### config.mk
export PLATFORM = asap7
export DESIGN_NAME = pipeline_sequencer
export DESIGN_NICKNAME = d
export VERILOG_FILES = /design/src/rtl/pipeline_sequencer.sv
export SDC_FILE = /design/constraint.sdc
export NUM_CORES = 1
export LEC_CHECK = 0
export ABC_AREA = 1
export BUFFER_PORTS_ARGS = -buffer_cell BUFx2_ASAP7_75t_R
export CAP_MARGIN = 20
export CELL_PAD_IN_SITES_DETAIL_PLACEMENT = 0
export CELL_PAD_IN_SITES_GLOBAL_PLACEMENT = 2
export CORE_MARGIN = 2.5
export CORE_UTILIZATION = 23
export CORNER = TC
export CTS_CLUSTER_DIAMETER = 30
export DETAILED_ROUTE_END_ITERATION = 7
export GPL_TIMING_DRIVEN = 0
export PLACE_DENSITY_LB_ADDON = 0.2
export SLEW_MARGIN = 0
export SYNTH_ARGS = -nofsm -noshare
export SYNTH_HDL_FRONTEND = slang
export SYNTH_SLANG_ARGS = --single-unit
### constraint.sdc
# times in ps, capacitances in fF
create_clock -name SYS_clk -period 210 [get_ports SYS_clk]
set_clock_uncertainty 10 [all_clocks]
set_input_delay 0 -clock SYS_clk [delete_from_list [all_inputs] [get_ports SYS_clk]]
set_output_delay 0 -clock SYS_clk [all_outputs]
set_load 5 [all_outputs]
### src/rtl/pipeline_sequencer.sv
// Central sequencer for the 5-stage pipeline (fetch/decode/execution/memory/WB).
// Drives PC select/write, per-stage register enables, decode flush and execution
// bubble. Handles program load, load-use stalls, taken-branch flush and the
// DMEM wait-state freeze with an optional timeout into a sticky error state.
// Optional feature macro: PIPE_PERF_CNT_EN enables the stall/flush performance
// counters; without it both counter outputs are tied to zero.
module pipeline_sequencer #(
  parameter int LOAD_CYCLES = 4,
  parameter int MEM_TIMEOUT = 255,
  parameter int CNT_W       = 16
) (
  input  logic             SYS_clk,
  input  logic             SYS_reset,
  input  logic             SYS_load,
  input  logic [7:0]       SYS_pc_val,
  input  logic [4:0]       D_rs,
  input  logic [4:0]       D_rt,
  input  logic             D_uses_rt,
  input  logic             EX_MemRead,
  input  logic [4:0]       EX_write_register,
  input  logic             EX_branch_taken,
  input  logic             MEM_req,
  input  logic             MEM_ready,
  output logic             PC_write,
  output logic [1:0]       PC_sel,
  output logic [31:0]      PC_load_val,
  output logic             D_write,
  output logic             EX_write,
  output logic             MEM_write,
  output logic             WB_write,
  output logic             D_flush,
  output logic             EX_bubble,
  output logic [2:0]       ctl_state,
  output logic             ctl_error,
  output logic [CNT_W-1:0] stall_cnt,
  output logic [CNT_W-1:0] flush_cnt
);

  typedef enum logic [2:0] {
    S_IDLE     = 3'd0,
    S_LOAD     = 3'd1,
    S_RUN      = 3'd2,
    S_MEM_WAIT = 3'd3,
    S_ERROR    = 3'd4
  } state_t;

  localparam int LC_W = (LOAD_CYCLES > 1) ? $clog2(LOAD_CYCLES) : 1;
  localparam int TO_W = (MEM_TIMEOUT > 1) ? $clog2(MEM_TIMEOUT) : 1;
  localparam logic [LC_W-1:0] LOAD_LAST = LC_W'(LOAD_CYCLES - 1);
  localparam logic [TO_W-1:0] TO_LAST   = TO_W'(MEM_TIMEOUT - 1);

  localparam logic [1:0] PC_SEL_SEQ    = 2'b00;
  localparam logic [1:0] PC_SEL_BRANCH = 2'b01;
  localparam logic [1:0] PC_SEL_LOAD   = 2'b10;

  state_t          state, state_nxt;
  logic [LC_W-1:0] load_cnt;
  logic [TO_W-1:0] to_cnt;
  logic            load_first;
  logic            load_use;
  logic            frozen;
  logic            timeout_hit;

  // Down-counter starts at LOAD_LAST, so the first LOAD cycle is the PC-load cycle.
  assign load_first = (load_cnt == LOAD_LAST);

  assign load_use = EX_MemRead && (EX_write_register != 5'd0) &&
                    ((EX_write_register == D_rs) ||
                     (D_uses_rt && (EX_write_register == D_rt)));

  // RUN freezes only on an outstanding DMEM request; MEM_WAIT holds until ready.
  assign frozen = (state == S_MEM_WAIT) ? !MEM_ready : (MEM_req && !MEM_ready);

  // The counter holds the number of MEM_WAIT cycles already spent; the last allowed one trips.
  assign timeout_hit = (MEM_TIMEOUT != 0) && (to_cnt == TO_LAST);

  assign ctl_state = state;

  // Next-state and output decode; SYS_load overrides any pending freeze or stall.
  always_comb begin
    state_nxt = state;
    PC_write  = 1'b0;
    PC_sel    = PC_SEL_SEQ;
    D_write   = 1'b0;
    EX_write  = 1'b0;
    MEM_write = 1'b0;
    WB_write  = 1'b0;
    D_flush   = 1'b0;
    EX_bubble = 1'b0;
    case (state)
      S_IDLE, S_ERROR: state_nxt = state;
      S_LOAD: begin
        {D_write, EX_write, MEM_write, WB_write} = 4'hF;
        D_flush   = 1'b1;
        EX_bubble = 1'b1;
        if (load_first) begin
          PC_sel   = PC_SEL_LOAD;
          PC_write = 1'b1;
        end
        if (load_cnt == '0) state_nxt = S_RUN;
      end
      S_RUN, S_MEM_WAIT: begin
        if (frozen) begin
          if (state == S_RUN) state_nxt = S_MEM_WAIT;
          else if (timeout_hit) state_nxt = S_ERROR;
        end else begin
          state_nxt = S_RUN;
          if (EX_branch_taken) begin
            PC_sel    = PC_SEL_BRANCH;
            PC_write  = 1'b1;
            {D_write, EX_write, MEM_write, WB_write} = 4'hF;
            D_flush   = 1'b1;
            EX_bubble = 1'b1;
          end else if (load_use) begin
            {D_write, EX_write, MEM_write, WB_write} = 4'b0111;
            EX_bubble = 1'b1;
          end else begin
            PC_write  = 1'b1;
            {D_write, EX_write, MEM_write, WB_write} = 4'hF;
          end
        end
      end
      default: state_nxt = S_IDLE;
    endcase
    if (SYS_load) state_nxt = S_LOAD;
  end

  // State register.
  always_ff @(posedge SYS_clk) begin
    if (SYS_reset) state <= S_IDLE;
    else           state <= state_nxt;
  end

  // LOAD duration down-counter, re-armed on every SYS_load.
  always_ff @(posedge SYS_clk) begin
    if (SYS_reset)                              load_cnt <= '0;
    else if (SYS_load)                          load_cnt <= LOAD_LAST;
    else if (state == S_LOAD && load_cnt != '0) load_cnt <= load_cnt - 1'b1;
  end

  // Consecutive MEM_WAIT cycle counter; cleared whenever the wait is not ongoing.
  always_ff @(posedge SYS_clk) begin
    if (SYS_reset)
      to_cnt <= '0;
    else if (SYS_load || state != S_MEM_WAIT || MEM_ready)
      to_cnt <= '0;
    else if (!timeout_hit && MEM_TIMEOUT != 0)
      to_cnt <= to_cnt + 1'b1;
  end

  // Captured program start address.
  always_ff @(posedge SYS_clk) begin
    if (SYS_reset)     PC_load_val <= 32'd0;
    else if (SYS_load) PC_load_val <= {22'b0, SYS_pc_val, 2'b00};
  end

  // Sticky timeout flag, cleared only by a new program load.
  always_ff @(posedge SYS_clk) begin
    if (SYS_reset)                  ctl_error <= 1'b0;
    else if (SYS_load)              ctl_error <= 1'b0;
    else if (state_nxt == S_ERROR)  ctl_error <= 1'b1;
  end

`ifdef PIPE_PERF_CNT_EN
  logic             stall_evt, flush_evt, run_like;
  logic [CNT_W-1:0] stall_q, flush_q;

  function automatic logic [CNT_W-1:0] sat_inc(input logic [CNT_W-1:0] v);
    return (&v) ? v : v + CNT_W'(1);
  endfunction

  assign run_like  = (state == S_RUN) || (state == S_MEM_WAIT);
  assign stall_evt = run_like && !SYS_load && (frozen || (!EX_branch_taken && load_use));
  assign flush_evt = run_like && !SYS_load && !frozen && EX_branch_taken;

  // Saturating stall/flush performance counters.
  always_ff @(posedge SYS_clk) begin
    if (SYS_reset) begin
      stall_q <= '0;
      flush_q <= '0;
    end else begin
      if (stall_evt) stall_q <= sat_inc(stall_q);
      if (flush_evt) flush_q <= sat_inc(flush_q);
    end
  end

  assign stall_cnt = stall_q;
  assign flush_cnt = flush_q;
`else
  assign stall_cnt = '0;
  assign flush_cnt = '0;
`endif

endmodule

Word-level counts from Yosys, hierarchy flattened
Cells that the tools add are included.
W data, S select, Z words.

word-level totals
  output and inout port bits = 77
  register bits = 22

cells by class
  muxes and demuxes = 28
  equal/unequal tests = 10
  add/sub/neg operators = 2
  reductions and logical operators = 18

operators by type and width
  cell                   count
  $mux W3                5
  $mux W1                13
  $eq A5 B5 Y1           2
  $pmux W1 S2            5
  $pmux W3 S3            1
  $add A8 B1 Y8 const B  1
  $eq A8 B8 Y1 const B   1
  $reduce_or A2 Y1       4
  $eq A3 B2 Y1 const B   2
  $eq A3 B3 Y1 const B   2
  $mux W2                3
  $logic_and A1 B1 Y1    5
  $reduce_bool A5 Y1     1
  $pmux W2 S2            1
  $reduce_bool A2 Y1     2
  $eq A3 B1 Y1 const B   1
  $logic_not A3 Y1       1
  $logic_or A1 B1 Y1     3
  $ne A3 B2 Y1 const B   1
  $eq A2 B2 Y1 const B   1
  $logic_not A2 Y1       1
  $sub A2 B1 Y2 const B  1
  $logic_not A1 Y1       1

Depth between registers and ports, before layout
Gate-level depths: netlist of the first run.

  depth after elaboration = 8
  mapped depth = 7
  gate-level depth less buffers = 6

Least setup slack after synthesis of the first run
Ideal clock, no wire load.

  path kind = register -> output
  start point = register state[2] (netlist: ctl_state[2])
  end point = output MEM_write
  data required time = 200.0 ps
  cell stages (with the launch flop) = 8
  path buffers = 2
  path slack = -36.9 ps
  arrival time = 236.9 ps
  cell sequence = DFFHQNx1 INVx4 NOR2x1 OA211x2 BUFx6f INVx2 NAND2x1 BUFx2

between the ends
  longest elaborated chain between the ends = 4
  elaborated cells on any way between the ends = 7
  classes of those cells = eq/ne: 3; mux: 3; reduce/logical: 1

RTL lines
  item                    RTL line  text
  from (decl)             56        state_t state, state_nxt;
  from (signal assigned)  131       else state <= state_nxt;
  $eq A3 B2 Y1            -
  $mux W1                 72        assign frozen = (state == S_MEM_WAIT) ? !MEM_ready : (MEM_req && !MEM_ready);
  $mux W1                 -
  $pmux W1 S2 *           -
  to (decl)               29        output logic MEM_write,

Mark *: on every way between the ends. The rest lies on a longest branch, timed or not.

Worst setup path in the final report of the first run
  start point = register state[2] (netlist: ctl_state[2])
  end point = output D_write

between the ends
  longest elaborated chain between the ends = 4
  elaborated cells on any way between the ends = 7
  classes of those cells = eq/ne: 3; mux: 3; reduce/logical: 1

RTL lines
  item           RTL line  text
  $eq A3 B2 Y1   72, 90
  $mux W1        72
  $mux W1        103       if (frozen) begin
  $pmux W1 S2 *  90        case (state)
  to (decl)      27        output logic D_write,

Marks and branches as above.

==> results_dict.tcl, run 1 <==
set metrics [dict create \
    die_w_um 15.5 \
    min_path_type "in2reg" \
    vdd_drop_max_mv 3.17 \
    cp_max_fo 4 \
    firstDrtPassIters 4 \
    start_util_pct 23.7 \
    coreArea_um2 107 \
    cp_num_cells 6 \
    ant_nets 0 \
    cts_tree "done" \
    root_buffer "BUFx2" \
    cts.sinks 22 \
    finalWeightedCongestion 0.506 \
    ys_warn_count 1 \
    period_share_pct 132 \
    cts_buffer_depth 2 \
    seq_area_frac_synth_pct 25.3 \
    violations "negative setup slack" \
    tns_ps -984 \
    io_pins 108 \
    yosys.area.top_type "DFFHQNx1" \
    grt.total_usage_pct 3.60 \
    nFillCells 568 \
    yosysTopAreaCellShare_pct 25.3 \
    reg2reg_slack_ps -43 \
    endpoint_kind "output pin" \
    vias 2061 \
    num-nets-final 420 \
    drv_slew 0 \
    fin_crit_ps 278 \
    whs_ps 6.64 \
    grt_pass1_vias 2089 \
    syn_inst 233 \
    worstSkewPairLatency_ps 48 \
    routed_via_density 4.44 \
    cts_made_buffers 3 \
    synthAdderAreaFrac_pct 0 \
    yosys.area_share.simple_pct 21.8 \
    hold_violations 0 \
    grt_first_pass_wirelength_um 1110 \
    m3_length_um 291 \
    synthToLayoutAreaGrowth_pct 54.2 \
    fmax_mhz 3600 \
    start_kind "flip-flop" \
    final_area_um2 39.1 \
    synth_area_um2 25.4 \
    crit_arrival_ps 268 \
    critPathSlowestCell "DFFHQNx1" \
    avgSynthCellArea_um2 0.109 \
    synth.distinct_cells 27 \
    fin_ws_ps -67.6 \
    numPortBuffers 51 \
    drv_cap 0 \
    detail_route.iter0.violations 34 \
    async_flop_share_pct 0 \
    dp_hpwl_um 625 \
    wl_m4_um 141 \
    leakagePower_nw 38.2 \
    synth_xor_area_share_pct 10.7 \
    worst-slew-pin-transition_ps 75.0 \
    dieArea_um2 240 \
    synth_seq_cells 22 \
    grt_max_degree 13 \
    path_buf_inv 2 \
    synth_comb_area_leader "buffers and inverters" \
    status "finished, violations left" \
    crit_chain "INVx4 > NOR2x2 > OA211x2 > AOI21x1 > OAI21x1 > BUFx3" \
    rows 38 \
    drive_gt1_share_pct 57.2 \
    whs_path_depth 5 \
    htree_levels 1 \
    synth.area.top_cells "DFFHQNx1 25%, BUFx2 17%, OA21x2 6.8%" \
    drcViolationCount 0 \
    cp_top_family "compound AO/OA/AOI/OAI gates" \
    wl_per_cell_um 1.53 \
    drt_wl_total_um 711 \
    dpl-instance-area_um2 34.0 \
    grt_overflow_total 0 \
    synth_compound_area_share_pct 18.3 \
    required_ps 200 \
    reg2reg_depth 6 \
    m2Wirelength_um 221 \
    num_antenna_cells 0 \
    post-place-ws_ps -29.2 \
    ys.flop_type "DFFHQNx1" \
    p_per_area_mw_per_mm2 9460 \
    relSlewSlack_pct 76.6 \
    clk_pin_slew_ps 41 \
    die_y_um 15.5 \
    setup_viol 21 \
    rsz0062_at_grt "true" \
    path_class "reg2out" \
    slowest_delay_ps 70 \
]
[through the flow]
stage,cells,util [%],power [mW]
global placement,415,31.8,0.286
detailed placement,415,31.8,0.286
CTS,462,36.1,0.370
global route,464,36.6,0.384
finish,464,36.6,0.370
floorplan,288,-,0.257
[kinds of logic (layout without fill, tap and decap cells)]
| kind of cell | after synthesis | in the layout |
|---|---|---|
| AO/OA/AOI/OAI | 43 | 43 |
| XOR/XNOR | 17 | 17 |
| buffers and inverters | 94 | 193 |
| flip-flops | 22 | 22 |
| other | 1 | 56 |
| AND/OR/NAND/NOR | 56 | 57 |
[registers in the layout, summed over array words and instances (netlist names)]
register	count
PC_load_val	8
load_cnt	2
to_cnt	8
ctl_state	3
ctl_error	1
[repair_timing]
action                     4_1_cts  5_1_grt
gates resized for setup         29        8
gates cloned                     1        0
pin swaps                        6        7
setup buffers                    8        3
setup endpoints to repair       19       22
hold buffers                    35        0
hold endpoints to repair        22        0
[synth_stat cells, types with 3 or more instances]
master	number
DFFHQNx1	22
INVx2	3
AND3x2	3
XNOR2x2	8
XOR2x2	9
AND2x2	7
INVx1	30
AOI21x1	9
AO21x1	4
NOR2x1	15
OAI21x1	12
AND3x1	7
BUFx2	59
OR3x1	3
OA21x2	17
NAND2x1	12
NAND3x1	3
[final timing paths]
kind | start | endpoint
hold reg to reg | ctl_error$_SDFFE_PP0P_ | ctl_error$_SDFFE_PP0P_
setup / recovery | ctl_state[2]$_SDFF_PP0_ | D_write
hold / removal | SYS_pc_val[1] | PC_load_val[3]$_SDFFE_PP0P_
setup reg to reg | ctl_state[1]$_SDFF_PP0_ | ctl_error$_SDFFE_PP0P_
[placed cells by master (no fill, tap or decap), drive strengths merged]
cell	count
AND4	1
OA211	1
XOR2	9
OAI21	12
AND3	11
NAND2	13
AO21	4
OR3	3
NOR2	17
NAND3	3
INV	34
BUF	159
DFFHQN	22
AND2	7
AOI21	9
OA21	17
NOR3	1
OR4	1
TIELO	56
XNOR2	8
[worst min-delay path, delay by kind of cell]
family                 cells  cell delay, ps
buffers and inverters      4              65
AOI/OAI and AO/OA          1              22
[area by class of cell]
| type | count | area, um^2 | area share [%] |
|---|---|---|---|
| Buffer | 59 | 4.45 | 11.4 |
| Multi-Input combinational cell | 117 | 13.4 | 34.2 |
| Inverter | 34 | 1.69 | 4.32 |
| Tie cell | 56 | 2.45 | 6.26 |
| Clock buffer | 4 | 0.335 | 0.857 |
| Timing Repair Buffer | 96 | 8.19 | 20.9 |
| Sequential cell | 22 | 6.42 | 16.4 |
| Tap cell | 76 | 2.22 | 5.66 |
[metal layers]
layer | track usage [%] | share of wire, %
M3 | 6.36 | 41
M2 | 5.75 | 31
M5 | 1.94 | 8.0
M4 | 3.92 | 20
M7 | 0 | 0
M6 | 0 | 0
[power by group]
part           internal (mW)  switching, mW  leakage, nW  total, mW
sequential             0.128        0.00291         4.91      0.130
combinational         0.0800         0.0960         32.9      0.176
clock                 0.0235         0.0402        0.341     0.0637
total                  0.231          0.139         38.2      0.370
Note: power is estimated with default switching activity, not from simulation.
==> inputs of run 2 (changes only) <==
--- a/config.mk
+++ b/config.mk
@@ -5,13 +5,12 @@
 export SDC_FILE = /design/constraint.sdc
 export NUM_CORES = 1
 export LEC_CHECK = 0
-export ABC_AREA = 1
 export BUFFER_PORTS_ARGS = -buffer_cell BUFx2_ASAP7_75t_R
 export CAP_MARGIN = 20
 export CELL_PAD_IN_SITES_DETAIL_PLACEMENT = 0
 export CELL_PAD_IN_SITES_GLOBAL_PLACEMENT = 2
 export CORE_MARGIN = 2.5
-export CORE_UTILIZATION = 23
+export CORE_UTILIZATION = 21
 export CORNER = TC
 export CTS_CLUSTER_DIAMETER = 30
 export DETAILED_ROUTE_END_ITERATION = 7
==> run 2 against run 1 <==
Against the previous run: the run ends with negative hold slack, negative setup slack unresolved; count of clock-buffer cells in the layout stayed put; non-clock buffer count increased by 5; first-iteration DRC count down 50%; synthesized cell count is 17% lower; critical path depth did not move; global-route usage about the same; critical path type unchanged; via count fell by 9.4%; clock power shrank 0.8%; core utilization down 0.56 points; largest cell class is now non-clock buffers; worst hold slack lost 7.9 ps.
==> results_dict.tcl, run 2 <==
set metrics [dict create \
    critPathSlowestCell "DFFHQNx1" \
    cts_buffer_depth 2 \
    cts.sinks 22 \
    numPortBuffers 51 \
    wl_m4_um 148 \
    num_antenna_cells 0 \
    dp_hpwl_um 573 \
    drv_cap 0 \
    worst_path_most_repeated_cell "BUFx6f" \
    regArea_um2 6.42 \
    setup_viol 18 \
    ys.flop_type "DFFHQNx1" \
    firstDrtPassIters 2 \
    final_common_cell "BUFx2" \
    ys_warn_count 1 \
    drcViolationCount 0 \
    synthTopCellsByCount "61 x BUFx2, 22 x DFFHQNx1, 19 x INVx1" \
    synth.distinct_cells 23 \
    start_kind "flip-flop" \
    die_y_um 15.0 \
    fmax_mhz 4020 \
    multi_input_area_um2 9.67 \
    final_cell_mix "134 x BUFx2, 56 x TIELOx1, 22 x DFFHQNx1, 18 x INVx1, 15 x BUFx3" \
    synth_area_um2 21.1 \
    grtUsagem3_pct 6.47 \
    syn_inst 193 \
    endpoint_kind "output pin" \
    fin_crit_ps 249 \
    whs_ps -1.25 \
    m4_usage_pct 4.68 \
    relSlewSlack_pct 74.2 \
    yosysTopAreaCellShare_pct 30.3 \
    routed_via_density 4.42 \
    grt_first_pass_wirelength_um 1020 \
    grt_overflow_total 0 \
    ant_nets 0 \
    post-synth-top-count-cell "BUFx2" \
    m3_length_um 286 \
    io_pins 108 \
    worstSkewPairLatency_ps 49 \
    required_ps 200 \
    async_flop_share_pct 0 \
    cp_top_family "flip-flops" \
    detail_route.iter0.violations 17 \
    status "finished, violations left" \
    htree_levels 1 \
    grtUsagem2_pct 5.07 \
    final_area_um2 35.0 \
    path_class "reg2out" \
    root_buffer "BUFx2" \
    dpl-instance-area_um2 29.8 \
    pwr-share-clk_pct 18.4 \
    coreArea_um2 97.1 \
    wl_per_cell_um 1.58 \
    die_w_um 15.0 \
    grt_pass1_vias 1941 \
    m2Wirelength_um 178 \
    hold_violations 2 \
    rsz0062_at_grt "true" \
    crit_chain "INVx2 > BUFx6f > OAI21x1 > AND3x1 > OR2x2 > BUFx6f" \
    leakagePower_nw 35.4 \
    seq_power_share_pct 38.3 \
    slowest_delay_ps 65 \
    vias 1868 \
    dieArea_um2 226 \
    synth.area.top_cells "DFFHQNx1 30%, BUFx2 21%, XNOR2x2 7.6%" \
    path_buf_inv 3 \
    clk_pin_slew_ps 40 \
    start_util_pct 21.8 \
    seq_area_frac_synth_pct 30.3 \
    p_per_area_mw_per_mm2 9820 \
    nFillCells 548 \
    drive_gt1_share_pct 58.4 \
    period_share_pct 118 \
    pwr-share-comb_pct 43.4 \
    worst-slew-pin-transition_ps 82.5 \
    cp_max_fo 4 \
    finalWeightedCongestion 0.499 \
    synth_seq_cells 22 \
    grt.total_usage_pct 3.56 \
    crit_arrival_ps 239 \
    min_path_type "in2reg" \
    p_sw_share_pct 35.8 \
    vdd_drop_max_mv 3.50 \
    cts_tree "done" \
    yosys.area.top_type "DFFHQNx1" \
    num-nets-final 383 \
    rows 36 \
    synthToLayoutAreaGrowth_pct 65.6 \
    p_int_mw 0.221 \
    drt_wl_total_um 667 \
    busiest_layer "M3" \
    drv_slew 0 \
    p_sw_mw 0.123 \
    avgSynthCellArea_um2 0.110 \
    cts_made_buffers 3 \
    fin_ws_ps -38.8 \
    violations "negative hold slack, negative setup slack" \
    grt_max_degree 13 \
]
-- run 2: cell types whose count changed after synthesis, sizes merged, moves of 6 or more --
cell and change:
NOR2 -13, INV -14, OAI21 -8, AOI21 -7
XOR2 -7, OA211 +8, OA21 -14, AO21 +6
-- run 2: path summary, 6_finish.rpt --
check	startpoint	to	slack (ps)	cells after the start
max	ctl_state[0]$_SDFF_PP0_	D_flush	-39	6
min	SYS_load	ctl_state[1]$_SDFF_PP0_	-1	4
max reg2reg	to_cnt[5]$_SDFFE_PP0N_	ctl_state[0]$_SDFF_PP0_	-39	5
min reg2reg	to_cnt[6]$_SDFFE_PP0N_	to_cnt[6]$_SDFFE_PP0N_	54	2
-- run 2: cells by family after synthesis --
family          Yosys count  share of synthesized area, %
xor+xnor                 12                          9.10
simple gates             49                          21.2
compound gates           28                          13.9
buf+inv                  81                          25.2
flops                    22                          30.3
other cells               1                         0.207
-- run 2: final cells by class --
class                           instances  area share, %
Clock buffer                            4          0.958
Tap cell                               72           6.00
Tie cell                               56           7.00
Sequential cell                        22           18.3
Buffer                                 60           13.1
Timing Repair Buffer                  100           24.4
Inverter                               20           2.58
Multi-Input combinational cell         89           27.6
-- run 2: layer usage --
layer  up-vias  part of all wire (%)
M5           0                   8.1
M3         142                    43
M7           -                     0
M1         826                     -
M2         840                    27
M6           0                     0
M4          60                    22
-- run 2: worst reg2reg max path: cells and delay by family, from the launching register on --
kind             cells  stage delay (ps)
AND/OR/NAND/NOR      2               89
AO/OA/AOI/OAI        3               88
flip-flops           1               64
-- run 2: metrics by stage --
stage               worst slack [ps]  std cells  TNS, ps  total power, mW  util (%)
floorplan                      -48.4        248     -204            0.237         -
CTS                            -43.7        422     -491            0.345      35.8
detailed placement             -60.2        371     -268            0.262      30.6
global route                   -50.3        423     -614            0.357      36.1
global placement               -61.2        371     -273            0.262      30.6
finish                         -38.8        423     -430            0.344      36.1
-- run 2: power by group through the flow --
stage	logic, mW	registers (mW)	clock network [mW]
finish	0.149	0.132	0.0632
global route	0.157	0.132	0.0675
CTS	0.149	0.132	0.0642
detailed placement	0.125	0.137	0
global placement	0.125	0.137	0
floorplan	0.100	0.137	0
-- run 2: what timing repair did --
item                                   in CTS  in global routing
endpoints found under the hold margin      18                  0
pin swaps                                  12                 12
setup endpoints to repair                  21                 22
resized for setup                          28                  4
setup buffers                              15                  2
hold buffers                               32                  0
